### src/rtl/ahb_lite_slave_fir_if.sv
// AHB-Lite bus bundle between a master and the FIR register front-end.
//   hsel    - slave select
//   haddr   - byte address (16-byte map)
//   hsize   - 0 = byte, 1 = halfword
//   htrans  - 2'b10 NONSEQ starts a transfer, anything else is idle
//   hwrite  - 1 = write
//   hwdata  - write data, valid in the data phase
//   hrdata  - read data, valid in the data phase
//   hresp   - error response for the data phase
interface ahb_lite_slave_fir_if;
  logic        hsel;
  logic [3:0]  haddr;
  logic        hsize;
  logic [1:0]  htrans;
  logic        hwrite;
  logic [15:0] hwdata;
  logic [15:0] hrdata;
  logic        hresp;

  modport master (
    output hsel, haddr, hsize, htrans, hwrite, hwdata,
    input  hrdata, hresp
  );

  modport slave (
    input  hsel, haddr, hsize, htrans, hwrite, hwdata,
    output hrdata, hresp
  );
endinterface

### src/rtl/ahb_lite_slave_fir.sv
// AHB-Lite slave register front-end for the FIR datapath.
// Byte map: 0x0 busy, 0x1 err, 0x2-0x3 result (RO), 0x4-0x5 sample,
// 0x6-0xD coefficients F0..F3 (little-endian), 0xE coefficient-set bit0, 0xF reserved.
// Ports:
//   clk, n_rst          - clock (rising edge), async active-low reset
//   bus                 - AHB-Lite slave side (hsel/haddr/hsize/htrans/hwrite/hwdata/hrdata/hresp)
//   modwait             - FIR core busy; result is captured on its falling transition
//   fir_out, err        - FIR result and overflow/error flag
//   coefficient_num     - coefficient index requested by the loader
//   coeff_load_done     - loader finished, clears new_coefficient_set
//   sample_data         - sample register
//   data_ready          - one-cycle strobe after a sample write
//   fir_coefficient     - F[coefficient_num]
//   new_coefficient_set - coefficient load request
module ahb_lite_slave_fir #(
  parameter int unsigned NUM_COEFFS = 4,
  parameter int unsigned DATA_W     = 16
) (
  input  logic                          clk,
  input  logic                          n_rst,
  ahb_lite_slave_fir_if.slave           bus,
  input  logic                          modwait,
  input  logic [DATA_W-1:0]             fir_out,
  input  logic                          err,
  input  logic [$clog2(NUM_COEFFS)-1:0] coefficient_num,
  input  logic                          coeff_load_done,
  output logic [DATA_W-1:0]             sample_data,
  output logic                          data_ready,
  output logic [DATA_W-1:0]             fir_coefficient,
  output logic                          new_coefficient_set
);

  localparam logic [1:0] HtransNonseq = 2'b10;
  localparam int         CoeffIdxW    = $clog2(NUM_COEFFS);
  localparam int         RwFirst      = 4;
  localparam int         FirstCoeff   = 6;
  localparam int         RwLast       = FirstCoeff + 2 * NUM_COEFFS - 1;
  localparam logic [3:0] AddrCset     = 4'hE;
  localparam logic [3:0] AddrRsvd     = 4'hF;

  // Captured address phase
  logic       dp_valid_q, dp_valid_d;
  logic [3:0] dp_addr_q, dp_addr_d;
  logic       dp_size_q, dp_size_d;
  logic       dp_write_q, dp_write_d;

  // Register state
  logic [7:0]        rw_q [RwFirst:RwLast];
  logic [7:0]        rw_d [RwFirst:RwLast];
  logic [DATA_W-1:0] result_q, result_d;
  logic              modwait_q;
  logic              data_ready_q, data_ready_d;
  logic              ncs_q, ncs_d;

  logic       bus_err;
  logic       wr_ok;
  logic       rd_ok;
  logic       busy;
  logic [7:0] rd_byte [16];

  always_comb begin
    dp_valid_d = bus.hsel && (bus.htrans == HtransNonseq);
    dp_addr_d  = dp_valid_d ? bus.haddr  : dp_addr_q;
    dp_size_d  = dp_valid_d ? bus.hsize  : dp_size_q;
    dp_write_d = dp_valid_d ? bus.hwrite : dp_write_q;
  end

  // Errors: writes to status/result, anything at 0xF, misaligned halfwords and
  // halfwords at 0xE (the coefficient-set byte has no partner).
  always_comb begin
    bus_err = dp_valid_q &&
              ((dp_write_q && (dp_addr_q[3:2] == 2'b00)) ||
               (dp_addr_q == AddrRsvd) ||
               (dp_size_q && (dp_addr_q[0] || (dp_addr_q == AddrCset))));
    wr_ok   = dp_valid_q && dp_write_q && !bus_err;
    rd_ok   = dp_valid_q && !dp_write_q && !bus_err;
  end

  assign bus.hresp = bus_err;

  // Byte-lane writes: halfwords hit both bytes of the pair, bytes hit one lane.
  always_comb begin
    for (int i = RwFirst; i <= RwLast; i++) begin
      rw_d[i] = rw_q[i];
      if (wr_ok && (dp_size_q ? (dp_addr_q[3:1] == i[3:1]) : (dp_addr_q == i[3:0]))) begin
        rw_d[i] = i[0] ? bus.hwdata[15:8] : bus.hwdata[7:0];
      end
    end
  end

  always_comb begin
    data_ready_d = wr_ok && (dp_addr_q[3:1] == 3'b010);
    result_d     = (modwait_q && !modwait) ? fir_out : result_q;
    // A write in the same cycle as coeff_load_done takes priority.
    ncs_d        = ncs_q;
    if (wr_ok && (dp_addr_q == AddrCset)) begin
      ncs_d = bus.hwdata[0];
    end else if (coeff_load_done) begin
      ncs_d = 1'b0;
    end
  end

  always_ff @(posedge clk or negedge n_rst) begin
    if (!n_rst) begin
      dp_valid_q   <= 1'b0;
      dp_addr_q    <= '0;
      dp_size_q    <= 1'b0;
      dp_write_q   <= 1'b0;
      result_q     <= '0;
      modwait_q    <= 1'b0;
      data_ready_q <= 1'b0;
      ncs_q        <= 1'b0;
      for (int i = RwFirst; i <= RwLast; i++) begin
        rw_q[i] <= '0;
      end
    end else begin
      dp_valid_q   <= dp_valid_d;
      dp_addr_q    <= dp_addr_d;
      dp_size_q    <= dp_size_d;
      dp_write_q   <= dp_write_d;
      result_q     <= result_d;
      modwait_q    <= modwait;
      data_ready_q <= data_ready_d;
      ncs_q        <= ncs_d;
      for (int i = RwFirst; i <= RwLast; i++) begin
        rw_q[i] <= rw_d[i];
      end
    end
  end

  assign data_ready          = data_ready_q;
  assign new_coefficient_set = ncs_q;
  assign sample_data         = {rw_q[5], rw_q[4]};
  assign busy                = modwait | data_ready_q | ncs_q;

  always_comb begin
    fir_coefficient = '0;
    for (int n = 0; n < NUM_COEFFS; n++) begin
      if (coefficient_num == CoeffIdxW'(n)) begin
        fir_coefficient = {rw_q[FirstCoeff + 2 * n + 1], rw_q[FirstCoeff + 2 * n]};
      end
    end
  end

  // Byte view of the whole map for the read mux.
  always_comb begin
    for (int i = 0; i < 16; i++) begin
      rd_byte[i] = '0;
    end
    rd_byte[0] = {7'b0, busy};
    rd_byte[1] = {7'b0, err};
    rd_byte[2] = result_q[7:0];
    rd_byte[3] = result_q[15:8];
    for (int i = RwFirst; i <= RwLast; i++) begin
      rd_byte[i] = rw_q[i];
    end
    rd_byte[14] = {7'b0, ncs_q};
  end

  always_comb begin
    bus.hrdata = '0;
    if (rd_ok) begin
      if (dp_size_q) begin
        bus.hrdata = {rd_byte[{dp_addr_q[3:1], 1'b1}], rd_byte[{dp_addr_q[3:1], 1'b0}]};
      end else if (dp_addr_q[0]) begin
        bus.hrdata[15:8] = rd_byte[dp_addr_q];
      end else begin
        bus.hrdata[7:0] = rd_byte[dp_addr_q];
      end
    end
  end

endmodule
### src/flat_wrapper.sv
// flat-port wrapper written by rule: the top's interface ports become plain ports
module ahb_lite_slave_fir_flat 
#(
  parameter int unsigned NUM_COEFFS = 4,
  parameter int unsigned DATA_W     = 16
)
  (clk, n_rst, modwait, fir_out, err, coefficient_num, coeff_load_done, sample_data, data_ready, fir_coefficient, new_coefficient_set, bus_hsel, bus_haddr, bus_hsize, bus_htrans, bus_hwrite, bus_hwdata, bus_hrdata, bus_hresp);
  ahb_lite_slave_fir_if bus_i ();
  input  logic clk;
  input  logic n_rst;
  input  logic modwait;
  input  logic [DATA_W-1:0] fir_out;
  input  logic err;
  input  logic [$clog2(NUM_COEFFS)-1:0] coefficient_num;
  input  logic coeff_load_done;
  output logic [DATA_W-1:0] sample_data;
  output logic data_ready;
  output logic [DATA_W-1:0] fir_coefficient;
  output logic new_coefficient_set;
  input wire logic [$bits(bus_i.hsel)-1:0] bus_hsel;
  input wire logic [$bits(bus_i.haddr)-1:0] bus_haddr;
  input wire logic [$bits(bus_i.hsize)-1:0] bus_hsize;
  input wire logic [$bits(bus_i.htrans)-1:0] bus_htrans;
  input wire logic [$bits(bus_i.hwrite)-1:0] bus_hwrite;
  input wire logic [$bits(bus_i.hwdata)-1:0] bus_hwdata;
  output wire logic [$bits(bus_i.hrdata)-1:0] bus_hrdata;
  output wire logic [$bits(bus_i.hresp)-1:0] bus_hresp;
  assign bus_i.hsel = bus_hsel;
  assign bus_i.haddr = bus_haddr;
  assign bus_i.hsize = bus_hsize;
  assign bus_i.htrans = bus_htrans;
  assign bus_i.hwrite = bus_hwrite;
  assign bus_i.hwdata = bus_hwdata;
  assign bus_hrdata = bus_i.hrdata;
  assign bus_hresp = bus_i.hresp;
  ahb_lite_slave_fir #(.NUM_COEFFS(NUM_COEFFS), .DATA_W(DATA_W)) u_core (.clk(clk), .n_rst(n_rst), .bus(bus_i), .modwait(modwait), .fir_out(fir_out), .err(err), .coefficient_num(coefficient_num), .coeff_load_done(coeff_load_done), .sample_data(sample_data), .data_ready(data_ready), .fir_coefficient(fir_coefficient), .new_coefficient_set(new_coefficient_set));
endmodule
### config.mk
export PLATFORM = ihp-sg13g2
export DESIGN_NAME = ahb_lite_slave_fir_flat
export DESIGN_NICKNAME = d
export VERILOG_FILES = /design/src/rtl/ahb_lite_slave_fir_if.sv /design/src/rtl/ahb_lite_slave_fir.sv /design/src/flat_wrapper.sv
export SDC_FILE = /design/constraint.sdc
export NUM_CORES = 1
export LEC_CHECK = 0
export BUFFER_PORTS_ARGS = -buffer_cell sg13g2_buf_2
export CORE_ASPECT_RATIO = 2
export CORE_MARGIN = 30
export CORE_UTILIZATION = 30
export CTS_CLUSTER_DIAMETER = 30
export CTS_CLUSTER_SIZE = 4
export DETAILED_ROUTE_END_ITERATION = 16
export PLACE_DENSITY_LB_ADDON = 0.15
export SKIP_CTS_REPAIR_TIMING = 1
export SKIP_LAST_GASP = 1
export SLEW_MARGIN = 10
export SYNTH_ARGS = -nofsm -noshare
export SYNTH_HDL_FRONTEND = slang
export SYNTH_SLANG_ARGS = --single-unit
### constraint.sdc
create_clock -name clk -period 2.55 [get_ports clk]
set_input_delay 0.765 -clock clk [delete_from_list [all_inputs] [get_ports clk]]
set_output_delay 0.765 -clock clk [all_outputs]
set_load 0.02 [all_outputs]
## Word level (Yosys, flattened, before mapping)

Index checks and enable logic that the tools add are counted.

| storage, ports and cells | value |
|---|---|
| register bits | 106 |
| input port bits | 48 |
| logic and storage cells | 106 |
| output and inout bits | 51 |

| cells by class | value |
|---|---|
| magnitude comparators | 3 |
| bitwise logic cells | 5 |
| muxes and demuxes | 29 |
| eq/ne operators | 21 |
| reductions and logical operators | 30 |

Operators with widths:

| kind | number |
|---|---|
| $bmux 8 s4 | 3 |
| $mux 16 | 6 |
| $mux 8 | 8 |
| $eq 4x4->1 const B | 8 |
| $logic_and 1x1->1 | 21 |
| $eq 4x3->1 const B | 4 |
| $ge 5x5->1 const B | 3 |
| $not 4->5 | 3 |
| $mux 1 | 12 |
| $eq 3x3->1 const B | 3 |
| $eq 2x2->1 const B | 3 |
| $eq 3x2->1 const B | 2 |
| $logic_not 2->1 | 2 |
| $logic_not 1->1 | 3 |
| $logic_or 1x1->1 | 3 |
| $eq 2x1->1 const B | 1 |
| $or 1x1->1 | 2 |
| $reduce_bool 2->1 | 1 |

## Depth between registers and ports, before layout

Gate-level depths: netlist of the first run.

| logic depth | value |
|---|---|
| word-level depth | 9 |
| gate-level depth with buffers | 8 |
| depth with buffers taken out | 5 |

## Worst setup path after synthesis of the first run

Ideal clock, no wire load.

| timing path | value |
|---|---|
| path type | in2out |
| start | input coefficient_num[0] |
| end | output fir_coefficient[12] |
| path buffers | 2 |
| arrival | 1633 ps |
| data required time | 1785 ps |
| stages | 3 |
| setup slack | 152 ps |
| cell sequence | buf_1 > buf_1 > mux4_1 |

| on the way | value |
|---|---|
| longest elaborated chain between the ends | 5 |
| elaborated cells on any way between the ends | 8 |

RTL lines:

| what | line | text |
|---|---|---|
| start, declared | flat_wrapper.sv:14 | `input logic [$clog2(NUM_COEFFS)-1:0] coefficient_num;` |
| $logic_not 2->1 | ahb_lite_slave_fir.sv:139 | `if (coefficient_num == CoeffIdxW'(n)) begin` |
| $mux 16 (3 in series) | ahb_lite_slave_fir.sv:139 |  |
| $mux 16 * | ahb_lite_slave_fir.sv:139 |  |
| end, declared | flat_wrapper.sv:18 | `output logic [DATA_W-1:0] fir_coefficient;` |

Mark *: on every way between the ends. The rest lies on a longest branch, timed or not.

## Worst setup path after layout of the first run

| timing path | value |
|---|---|
| start | register u_core.dp_addr_q[3] |
| end | output bus_hrdata[5] |

| on the way | value |
|---|---|
| longest elaborated chain between the ends | 8 |
| elaborated cells on any way between the ends | 22 |

RTL lines:

| what | line | text |
|---|---|---|
| start, declared | ahb_lite_slave_fir.sv:43 | `logic [3:0] dp_addr_q, dp_addr_d;` |
| start signal, assigned | ahb_lite_slave_fir.sv:118 | `dp_addr_q <= dp_addr_d;` |
| branches (longest 7 deep; another with $mux 16) | n/a |  |
| $mux 16 * | ahb_lite_slave_fir.sv:162 | `if (rd_ok) begin` |
| end, declared | flat_wrapper.sv:26 | `output wire logic [$bits(bus_i.hrdata)-1:0] bus_hrdata;` |

Mark *: on every way between the ends. The select of a mux whose other input is x is not followed.

==> tab_implementation.tex, run 1 <==
\begin{tabular}{lr}
\hline
Metric & Value \\
\hline
\multicolumn{2}{l}{\textbf{Routing}} \\
Remaining antenna violation count & 0 \\
Initial DRC Count & 194 \\
Average wire length per cell after detail routing & 45.7 µm \\
Detailed-route via count & 4676 \\
DR vias/cell & 7.11 \\
DRC violation count after routing & 0 \\
Detailed Routing Iterations Pass 1 & 4 \\
Post-detailed-routing wire length & 30.1 mm \\
\multicolumn{2}{l}{\textbf{Pwr}} \\
Switching share of power & 22.0\% \\
Internal cell power & 0.00394 W \\
Worst vdd ir & 3.39 mV \\
Net switching power of the design & 0.00111 W \\
Leakage component of the power & 1630 nW \\
Reg power frac & 51.8\% \\
Combinational cell fraction of total power & 19.1\% \\
Power per cell area & 383 nW/µm² \\
Clock Power Share & 29.0\% \\
\multicolumn{2}{l}{\textbf{STA}} \\
Shortest period the worst path allows & 2.44 ns \\
Final max-slew violation count & 0 \\
Maximum clock skew at final layout & 0.0105 ns \\
RSZ-0062 raised after global routing & true \\
Pins over their fanout limit & 1 \\
Total of endpoints with negative setup slack in the final report & 0 \\
Total negative slack & 0 ns \\
Max-Slew Margin vs Limit & 78.5\% \\
Fmax & 410 MHz \\
Count of final hold-check violations & 0 \\
Final clock period utilization by the worst path & 95.7\% \\
Slew of the pin with the lowest slew margin & 0.540 ns \\
\multicolumn{2}{l}{\textbf{Logic synthesis}} \\
Main combinational cell family by area after synthesis & multiplexers \\
Share of synthesized area occupied by flip-flops and latches & 45.4\% \\
Number of warnings reported in the yosys synthesis log & 1 \\
Ys flop type & sg13g2\_dfrbpq\_1 \\
Simple-gate area share of the yosys netlist & 5.79\% \\
Netlist Area Pre-Place & 11400 µm² \\
Fraction of post-synthesis cell area in the top cell type by area & 45.4\% \\
Gate count of the mapped netlist & 523 \\
Fraction of synthesized cell area in xor and xnor cells & 0.127\% \\
Cell type contributing the most total cell area after synthesis & sg13g2\_dfrbpq\_1 \\
Area contributors post-synth & sg13g2\_dfrbpq\_1 (45\%), sg13g2\_mux2\_1 (23\%), sg13g2\_mux4\_1 (12\%) \\
Distinct cell type count of the synthesized netlist & 27 \\
Post-Synthesis Net Count & 571 \\
Area fraction in compound gates after synthesis & 8.89\% \\
Most repeated cell in the gate-level netlist after synthesis & sg13g2\_mux2\_1 \\
Synthesized area per cell & 21.9 µm² \\
Mux share of post-synthesis cell area & 34.5\% \\
Top cells by count, synth & sg13g2\_mux2\_1 (144), sg13g2\_dfrbpq\_1 (106), sg13g2\_buf\_1 (42) \\
Post-synthesis register bit count & 106 \\
\multicolumn{2}{l}{\textbf{Min path}} \\
Cell depth of the worst min-delay path & 1 \\
Tightest Hold Check Type & reg -> reg \\
Start point of the worst hold path & u\_core.result\_q[11] \\
Destination of the worst hold path & u\_core.result\_q[11] \\
\multicolumn{2}{l}{\textbf{CTS}} \\
Htree depth & 4 \\
Clock latency on the worst-skew pair & 0.31 ns \\
Sink Count & 106 \\
Clock transition at the registers of the reported paths & 0.03 ns \\
Clock root buffer & sg13g2\_buf\_8 \\
Total CTS buffers & 17 \\
TritonCTS clock tree & built \\
Maximum buffer depth of the clock tree & 2 \\
\multicolumn{2}{l}{\textbf{Global route}} \\
Largest net degree at the start of global routing & 17 \\
Initial antenna violation count & 0 \\
Total overflow reported by the global router & 0 \\
Overall fraction of global-route tracks in use & 6.08\% \\
Via count of the first global-routing pass & 5114 \\
Wire length of the first global-routing pass & 42.9 mm \\
\multicolumn{2}{l}{\textbf{Critical path}} \\
Slowest stage delay, CP & 0.23 ns \\
Kind of launch point of the worst setup path & register \\
Critical path buffer and inverter count & 5 \\
Top delay family on crit path & buffers and inverters \\
Slowest stage cell, crit path & sg13g2\_dfrbpq\_1 \\
Critical path endpoint category & primary output \\
Crit-path max FO & 7 \\
Data required time at the worst endpoint & 1.79 ns \\
Cell with the most instances on the worst path & sg13g2\_buf\_2 \\
Cell-by-cell trace of the critical path & buf\_2, buf\_2, buf\_1, buf\_2, a221oi\_1, a21o\_1, o21ai\_1, buf\_2 \\
Worst setup path category & reg -> out \\
Worst r2r src & u\_core.dp\_addr\_q[2] \\
Endpoint of the lowest-slack register-to-register path & u\_core.rd\_byte[38] \\
Flop-to-flop setup slack & 0.68 ns \\
WP data arrival & 1.67 ns \\
Cells on worst reg2reg path & 7 \\
Crit. Startpoint & u\_core.dp\_addr\_q[3] \\
\multicolumn{2}{l}{\textbf{Die}} \\
Core ar. & 38000 µm² \\
Floorplan die height & 336 µm \\
Count of inserted tapcells & 0 \\
Number of top-level pins & 99 \\
Die X-Extent & 198 µm \\
Die area & 66600 µm² \\
Initial core utilization & 30.1\% \\
Number of standard-cell rows in the floorplan & 73 \\
\multicolumn{2}{l}{\textbf{Final layout}} \\
Count of non-filler cells in the finished layout & 658 \\
Antenna diode count & 0 \\
Post-layout utilization of the core & 34.7\% \\
Cell area after layout & 13200 µm² \\
Fraction of final layout cells sized beyond drive strength 1 & 21.3\% \\
Area growth syn-to-layout & 15.4\% \\
Final Net Count & 702 \\
\multicolumn{2}{l}{\textbf{Job}} \\
Count of maximum capacitance violations & 0 \\
\multicolumn{2}{l}{\textbf{Placement}} \\
Number of placed instances, taps included & 635 \\
Area after detailed placement & 12400 µm² \\
Count of buffers inserted at the top-level ports & 98 \\
Placer Congestion & 0.529 \\
Placed wire-length estimate & 23.6 mm \\
\multicolumn{2}{l}{\textbf{Run status}} \\
Failing checks & fanout limit \\
Outcome & finished, violations left \\
\hline
\end{tabular}
[worst max path at each step]
stage | to | slack, ns | cells after the start
6_report | bus_hrdata[5] | 0.11 | 8
3_3_place_gp | fir_coefficient[7] | 0.27 | 5
2_1_floorplan | fir_coefficient[12] | 0.15 | 3
4_1_cts | bus_hrdata[13] | -0.04 | 7
5_1_grt | bus_hrdata[13] | -0.002 | 7
3_5_place_dp | fir_coefficient[7] | 0.26 | 5
[flip-flops by register name, indices dropped and copies added (netlist names)]
| register | count |
|---|---|
| u_core.data_ready | 1 |
| u_core.dp_addr_q | 4 |
| u_core.dp_size_q | 1 |
| u_core.dp_valid_q | 1 |
| u_core.dp_write_q | 1 |
| u_core.modwait_q | 1 |
| u_core.new_coefficient_set | 1 |
| u_core.rd_byte | 64 |
| u_core.result_q | 16 |
| u_core.sample_data | 16 |
[layout by cell type (no fill, tap or decap), drive strengths merged, types with 3 or more instances in the layout]
| cell | count |
|---|---|
| nand3 | 4 |
| and2 | 9 |
| mux2 | 144 |
| nand2 | 28 |
| nor2b | 11 |
| a22oi | 22 |
| nor3 | 3 |
| a21o | 8 |
| a221oi | 21 |
| inv | 12 |
| buf | 192 |
| mux4 | 35 |
| and3 | 4 |
| nand2b | 7 |
| o21ai | 26 |
| nor2 | 4 |
| dfrbpq | 106 |
| a21oi | 15 |
[final cells by class]
type,instances,area (µm²)
Multi-Input combinational cell,348,5640
Clock inverter,6,32.7
Timing Repair Buffer,175,1560
Sequential cell,106,5190
Inverter,6,32.7
Clock buffer,17,749
Fill cell,2417,24800
[per-stage QoR]
stage,hold WS [ns],total power [W],worst slack [ns]
finish,0.336,0.00505,0.110
global route,0.353,0.00524,-0.00232
CTS,0.340,0.00508,-0.0393
detailed placement,0.332,0.00360,0.256
global placement,0.333,0.00360,0.269
floorplan,0.308,0.00328,0.152
[layer usage]
metal | global-route usage, % | up-vias | wire, µm | part of all wire (%)
Metal5 | 0 | - | 0 | 0
Metal4 | 0 | 0 | 830 | 2.8
Metal3 | 10.7 | 67 | 15100 | 50
Metal2 | 13.9 | 2263 | 14100 | 47
Metal1 | - | 2346 | - | -
[kinds of logic (layout without fill, tap and decap cells)]
logic type	count (synthesis)	after routing
and+or+nand+nor	76	76
xor gates and xnor gates	1	1
buffers and inverters	69	204
muxes	179	179
DFF	106	106
AOI/OAI and AO/OA	92	92
[power by group through the flow]
stage,combinational [W],sequential [W],clock [W]
after floorplan,0.000720,0.00256,0
after detailed placement,0.000957,0.00264,0
after global routing,0.00104,0.00265,0.00156
after global placement,0.000961,0.00264,0
after CTS,0.000963,0.00262,0.00150
final,0.000967,0.00262,0.00147
Note: power is estimated with default switching activity, not from simulation.
==> inputs of run 2 (changes only) <==
CORE_UTILIZATION = 40   (was 30)
==> run 2 against run 1 <==
The run still ends with fanout limit unresolved. Core utilization is 12 points higher. Routed wire length is 4.6% lower. Global-route usage rose by 1.1 points. Register-to-register slack about the same. Sequential power about the same. Clock power about the same. Critical endpoint is now bus_hrdata[7].
==> tab_implementation.tex, run 2 (synthesis results as in run 1) <==
\begin{tabular}{lr}
\hline
Metric & Value \\
\hline
\multicolumn{2}{l}{\textbf{Run status}} \\
Outcome & finished, violations left \\
Failing checks & fanout limit \\
\multicolumn{2}{l}{\textbf{STA}} \\
Count of final hold-check violations & 0 (unchanged) \\
Pins over their fanout limit & 1 (unchanged) \\
Final max-slew violation count & 0 (unchanged) \\
Final clock period utilization by the worst path & 95.3\% (-0.36 points) \\
Crit path setup slack, layout & 0.119 ns (+0.00914 ns) \\
Fmax & 411 MHz (+0.38\%) \\
Maximum clock skew at final layout & 0.00344 ns (-0.00706 ns) \\
Total of endpoints with negative setup slack in the final report & 0 (unchanged) \\
Total negative slack & 0 ns (unchanged) \\
Slew of the pin with the lowest slew margin & 0.427 ns (-0.113 ns) \\
Max-Slew Margin vs Limit & 83.0\% (+4.5 points) \\
RSZ-0062 raised after global routing & true \\
Hold WS & 0.339 ns (+0.00345 ns) \\
Shortest period the worst path allows & 2.43 ns (-0.00914 ns) \\
\multicolumn{2}{l}{\textbf{Die}} \\
Floorplan die height & 299 µm (-11\%) \\
Die area & 53700 µm² (-19\%) \\
Initial core utilization & 40.4\% (+10 points) \\
Number of top-level pins & 99 (unchanged) \\
Core ar. & 28300 µm² (-25\%) \\
Die X-Extent & 180 µm (-9.3\%) \\
Count of inserted tapcells & 0 (unchanged) \\
Number of standard-cell rows in the floorplan & 63 (-14\%) \\
\multicolumn{2}{l}{\textbf{CTS}} \\
Sink Count & 106 (unchanged) \\
Clock latency on the worst-skew pair & 0.30 ns (about the same) \\
Total CTS buffers & 17 (unchanged) \\
Clock transition at the registers of the reported paths & 0.03 ns (about the same) \\
Clock root buffer & sg13g2\_buf\_8 \\
TritonCTS clock tree & built \\
Htree depth & 4 (unchanged) \\
Maximum buffer depth of the clock tree & 2 (unchanged) \\
\multicolumn{2}{l}{\textbf{Critical path}} \\
WP data arrival & 1.67 ns (about the same) \\
Slowest stage cell, crit path & sg13g2\_dfrbpq\_1 \\
Slowest stage delay, CP & 0.30 ns (+0.07 ns) \\
Cells on worst reg2reg path & 8 (+1) \\
Cell-by-cell trace of the critical path & nor2\_1, a221oi\_1, buf\_1, and3\_2, buf\_8, buf\_2, nand2\_1, o21ai\_1, buf\_2 \\
Cell with the most instances on the worst path & sg13g2\_buf\_2 \\
Crit. Startpoint & u\_core.dp\_addr\_q[3] \\
Endpoint of the lowest-slack register-to-register path & u\_core.rd\_byte[66] \\
Top delay family on crit path & buffers and inverters \\
Critical path endpoint category & primary output \\
Crit-path max FO & 8 (+1) \\
Worst setup path category & reg -> out \\
Worst r2r src & u\_core.dp\_addr\_q[2] \\
Data required time at the worst endpoint & 1.79 ns (about the same) \\
Kind of launch point of the worst setup path & register \\
Flop-to-flop setup slack & 0.68 ns (about the same) \\
Critical path buffer and inverter count & 4 (-1) \\
\multicolumn{2}{l}{\textbf{Final layout}} \\
Antenna diode count & 0 (unchanged) \\
Highest-count cells in the layout ignoring fill and taps & sg13g2\_mux2\_1 (144), sg13g2\_buf\_2 (113), sg13g2\_dfrbpq\_1 (104) \\
Final Net Count & 700 (-0.28\%) \\
Cell area after layout & 13200 µm² (about the same) \\
Most common cell after layout, fill and taps aside & sg13g2\_mux2\_1 \\
Max reg flops & 64 (unchanged) \\
Area growth syn-to-layout & 15.3\% (about the same) \\
Fraction of final layout cells sized beyond drive strength 1 & 21.8\% (+0.52 points) \\
\multicolumn{2}{l}{\textbf{Routing}} \\
DRC violation count after routing & 0 (unchanged) \\
Detailed-route via count & 4833 (+3.4\%) \\
Initial DRC Count & 304 (+57\%) \\
Average wire length per cell after detail routing & 43.8 µm (-4.3\%) \\
Detailed Routing Iterations Pass 1 & 6 (+2) \\
DR vias/cell & 7.37 (+3.7\%) \\
Remaining antenna violation count & 0 (unchanged) \\
Post-detailed-routing wire length & 28.7 mm (-4.6\%) \\
\multicolumn{2}{l}{\textbf{Placement}} \\
Setup slack at placement & 0.277 ns (+0.0209 ns) \\
Placed wire-length estimate & 22.1 mm (-6.4\%) \\
Count of buffers inserted at the top-level ports & 98 (unchanged) \\
Area after detailed placement & 12300 µm² (-0.38\%) \\
Placer Congestion & 0.530 (about the same) \\
\multicolumn{2}{l}{\textbf{Pwr}} \\
Post-layout power & 0.00503 W (-0.56\%) \\
Worst vdd ir & 8.69 mV (+160\%) \\
Leakage component of the power & 1030 nW (-37\%) \\
Power per cell area & 381 nW/µm² (-0.47\%) \\
\multicolumn{2}{l}{\textbf{Min path}} \\
Start point of the worst hold path & u\_core.result\_q[11] \\
Tightest Hold Check Type & reg -> reg \\
Cell depth of the worst min-delay path & 1 (unchanged) \\
Destination of the worst hold path & u\_core.result\_q[11] \\
\multicolumn{2}{l}{\textbf{Global route}} \\
Initial antenna violation count & 0 (unchanged) \\
Via count of the first global-routing pass & 5059 (-1.1\%) \\
Wire length of the first global-routing pass & 40.9 mm (-4.5\%) \\
Total overflow reported by the global router & 0 (unchanged) \\
Overall fraction of global-route tracks in use & 7.19\% (+1.1 points) \\
Largest net degree at the start of global routing & 17 (unchanged) \\
\multicolumn{2}{l}{\textbf{Job}} \\
Count of maximum capacitance violations & 0 (unchanged) \\
\hline
\end{tabular}
[run 2: cell count changes in the layout (fill, tap and decap cells not counted), sizes merged]
cell,delta
buf,-2
[run 2: worst max-delay path by stage]
stage                     endpoint  cells after the start
6_report             bus_hrdata[7]                      9
5_1_grt              bus_hrdata[9]                      9
4_1_cts              bus_hrdata[0]                      8
3_5_place_dp         bus_hrdata[0]                      7
3_3_place_gp         bus_hrdata[0]                      7
2_1_floorplan  fir_coefficient[12]                      3
[run 2: cell type report]
class	instances	area, µm²
multi-input cells	348	5640
clock buffers	17	749
clock inverters	6	32.7
inverters	6	34.5
fillers	1636	15200
repair buffers	173	1540
flip-flops and latches	106	5200
[run 2: per-layer routing]
metal	share of wire, %	wire [µm]	GRT usage, %
Metal5	0	0	0
Metal4	4.9	1420	0.430
Metal3	47	13500	11.9
Metal2	48	13800	17.0
[run 2: metrics by stage]
stage / std cells / util (%)
2_1_floorplan: 523 / -
3_3_place_gp: 630 / 43.5
3_5_place_dp: 630 / 43.5
4_1_cts: 653 / 46.3
5_1_grt: 656 / 46.5
6_report: 656 / 46.5
[run 2: power by group]
group	total (W)	internal [W]	switching (W)
registers	0.00262	0.00247	0.000146
logic	0.000952	0.000520	0.000431
clock network	0.00146	0.000946	0.000512
==> inputs of run 3 (changes only) <==
--- a/config.mk
+++ b/config.mk
@@ -10,4 +10,5 @@
 export CORE_MARGIN = 30
 export CORE_UTILIZATION = 40
+export CTS_BUF_LIST = sg13g2_buf_8 sg13g2_buf_16
 export CTS_CLUSTER_DIAMETER = 30
 export CTS_CLUSTER_SIZE = 4
==> constraint.sdc (replaced) <==
create_clock -name clk -period 2.55 [get_ports clk]
set_input_delay 0.765 -clock clk [delete_from_list [all_inputs] [get_ports clk]]
set_output_delay 0.765 -clock clk [all_outputs]
set_load 0.1 [all_outputs]
==> run 3 against run 2 <==
The flow still finishes with violations (fanout limit). Largest power group unchanged. Clock power barely moved. Routed wire length up 0.13%. Clock skew is 0.0074 ns higher. Die area did not move. Hold slack lost 0.0013 ns. Setup slack got worse by 0.023 ns. Critical endpoint unchanged.
==> tab_implementation.tex, run 3 (synthesis results as in run 1) <==
\begin{tabular}{lr}
\hline
Metric & Value \\
\hline
\multicolumn{2}{l}{\textbf{Die}} \\
Core ar. & 28300 µm² (unchanged) \\
Count of inserted tapcells & 0 (unchanged) \\
Number of standard-cell rows in the floorplan & 63 (unchanged) \\
Initial core utilization & 40.4\% (unchanged) \\
Die X-Extent & 180 µm (unchanged) \\
Number of top-level pins & 99 (unchanged) \\
Floorplan die height & 299 µm (unchanged) \\
Die area & 53700 µm² (unchanged) \\
\multicolumn{2}{l}{\textbf{Critical path}} \\
Data required time at the worst endpoint & 1.79 ns (about the same) \\
Kind of launch point of the worst setup path & register \\
Critical path endpoint category & primary output \\
Flop-to-flop setup slack & 0.63 ns (-0.05 ns) \\
Crit-path max FO & 7 (-1) \\
WP data arrival & 1.69 ns (+0.02 ns) \\
Worst setup path category & reg -> out \\
\multicolumn{2}{l}{\textbf{STA}} \\
Crit path setup slack, layout & 0.0960 ns (-0.0234 ns) \\
RSZ-0062 raised after global routing & true \\
Maximum clock skew at final layout & 0.0108 ns (+0.00736 ns) \\
Count of final hold-check violations & 0 (unchanged) \\
Slew of the pin with the lowest slew margin & 0.452 ns (+0.0249 ns) \\
Fmax & 408 MHz (-0.95\%) \\
Max-Slew Margin vs Limit & 82.0\% (-0.99 points) \\
Pins over their fanout limit & 1 (unchanged) \\
Final clock period utilization by the worst path & 96.2\% (+0.92 points) \\
Total of endpoints with negative setup slack in the final report & 0 (unchanged) \\
Shortest period the worst path allows & 2.45 ns (+0.0234 ns) \\
Total negative slack & 0 ns (unchanged) \\
Final max-slew violation count & 0 (unchanged) \\
\multicolumn{2}{l}{\textbf{Global route}} \\
Wire length of the first global-routing pass & 40.7 mm (-0.58\%) \\
Total overflow reported by the global router & 0 (unchanged) \\
Via count of the first global-routing pass & 5088 (+0.57\%) \\
GRT Max-Usage Layer & Metal2 \\
Initial antenna violation count & 0 (unchanged) \\
Metal3 demand-to-capacity share in global routing & 12.1\% (+0.19 points) \\
Grt Metal4 use & 0.240\% (-0.19 points) \\
Largest net degree at the start of global routing & 17 (unchanged) \\
Overall fraction of global-route tracks in use & 7.15\% (-0.037 points) \\
Global routing Metal2 resource utilization & 16.8\% (-0.21 points) \\
\multicolumn{2}{l}{\textbf{Pwr}} \\
Leakage component of the power & 1010 nW (-2.5\%) \\
Worst vdd ir & 6.61 mV (-24\%) \\
Power per cell area & 380 nW/µm² (-0.29\%) \\
\multicolumn{2}{l}{\textbf{Routing}} \\
Post-detailed-routing wire length & 28.8 mm (+0.13\%) \\
Initial DRC Count & 277 (-8.9\%) \\
Detailed Routing Iterations Pass 1 & 4 (-2) \\
Wire length on Metal4 & 1.27 mm (-11\%) \\
Detailed-route via count & 4816 (-0.35\%) \\
Average wire length per cell after detail routing & 43.0 µm (-1.8\%) \\
WL Metal2 & 13.7 mm (-0.46\%) \\
DR vias/cell & 7.20 (-2.3\%) \\
Metal3 wire length & 13.8 mm (+1.8\%) \\
DRC violation count after routing & 0 (unchanged) \\
Remaining antenna violation count & 0 (unchanged) \\
\multicolumn{2}{l}{\textbf{CTS}} \\
Total CTS buffers & 17 (unchanged) \\
Clock transition at the registers of the reported paths & 0.03 ns (about the same) \\
Sink Count & 106 (unchanged) \\
Maximum buffer depth of the clock tree & 2 (unchanged) \\
Clock latency on the worst-skew pair & 0.30 ns (about the same) \\
Clock root buffer & sg13g2\_buf\_8 \\
Htree depth & 4 (unchanged) \\
TritonCTS clock tree & built \\
\multicolumn{2}{l}{\textbf{Final layout}} \\
Post-layout utilization of the core & 49.0\% (+2.5 points) \\
Area growth syn-to-layout & 21.5\% \\
Antenna diode count & 0 (unchanged) \\
Highest-count cells in the layout ignoring fill and taps & sg13g2\_mux2\_1 (144), sg13g2\_dfrbpq\_1 (104), sg13g2\_buf\_2 (100) \\
Fraction of final layout cells sized beyond drive strength 1 & 22.7\% (+0.92 points) \\
Final Net Count & 713 (+1.9\%) \\
Cell area after layout & 13900 µm² (+5.3\%) \\
Max reg flops & 64 (unchanged) \\
Most common cell after layout, fill and taps aside & sg13g2\_mux2\_1 \\
Count of filler cells inserted in the layout & 1606 (-1.8\%) \\
\multicolumn{2}{l}{\textbf{Run status}} \\
Outcome & finished, violations left \\
Failing checks & fanout limit \\
\multicolumn{2}{l}{\textbf{Placement}} \\
Count of buffers inserted at the top-level ports & 98 (unchanged) \\
Area after detailed placement & 13000 µm² (+5.3\%) \\
Placer Congestion & 0.519 (-2.0\%) \\
Setup slack at placement & 0.180 ns (-0.0971 ns) \\
Placed wire-length estimate & 22.0 mm (-0.26\%) \\
\multicolumn{2}{l}{\textbf{Job}} \\
Count of maximum capacitance violations & 0 (unchanged) \\
\multicolumn{2}{l}{\textbf{Min path}} \\
Tightest Hold Check Type & reg -> reg \\
\hline
\end{tabular}
==> run 3: critical path, cell delays in order, from the launching register on <==
cell and delay (ns):
sg13g2_dfrbpq_1 0.21, sg13g2_buf_4 0.14, sg13g2_buf_2 0.18, sg13g2_mux4_1 0.19, sg13g2_a221oi_1 0.07, sg13g2_a21o_1 0.14
sg13g2_o21ai_1 0.26, sg13g2_buf_16 0.18
==> run 3: area by class of cell <==
type / instances / area, µm² / share of cell area (%)
inverter: 6 / 34.5 / 0.248
clock buffer: 17 / 749 / 5.39
sequential: 106 / 5200 / 37.4
multi-input combinational: 348 / 5650 / 40.6
timing repair buffer: 186 / 2240 / 16.1
clock inverter: 6 / 32.7 / 0.235
==> run 3: path summary, 6_finish.rpt <==
path,start,to,cells after the start
setup / recovery,u_core.dp_addr_q[0],bus_hrdata[7],7
hold / removal,u_core.result_q[3],u_core.result_q[3],1
setup reg to reg,u_core.dp_addr_q[2],u_core.rd_byte[68],9
hold reg to reg,u_core.result_q[3],u_core.result_q[3],1
max in group asynchronous,n_rst,u_core.rd_byte[26],3
min in group asynchronous,n_rst,u_core.rd_byte[45],1
==> run 3: through the flow <==
stage	instances	hold WS (ns)	total power (W)
5_1_grt	669	0.349	0.00545
2_1_floorplan	523	0.308	0.00349
6_report	669	0.338	0.00528
4_1_cts	667	0.342	0.00528
3_5_place_dp	644	0.324	0.00382
3_3_place_gp	644	0.330	0.00382
==> run 3: metal layers <==
metal,vias up,share of wire (%)
Metal4,2,4.4
Metal3,118,48
Metal5,-,0.042
Metal1,2373,-
Metal2,2323,48
==> run 3: power breakdown <==
part           internal (W)  switching, W
sequential          0.00247      0.000139
combinational      0.000569      0.000657
clock              0.000947      0.000498
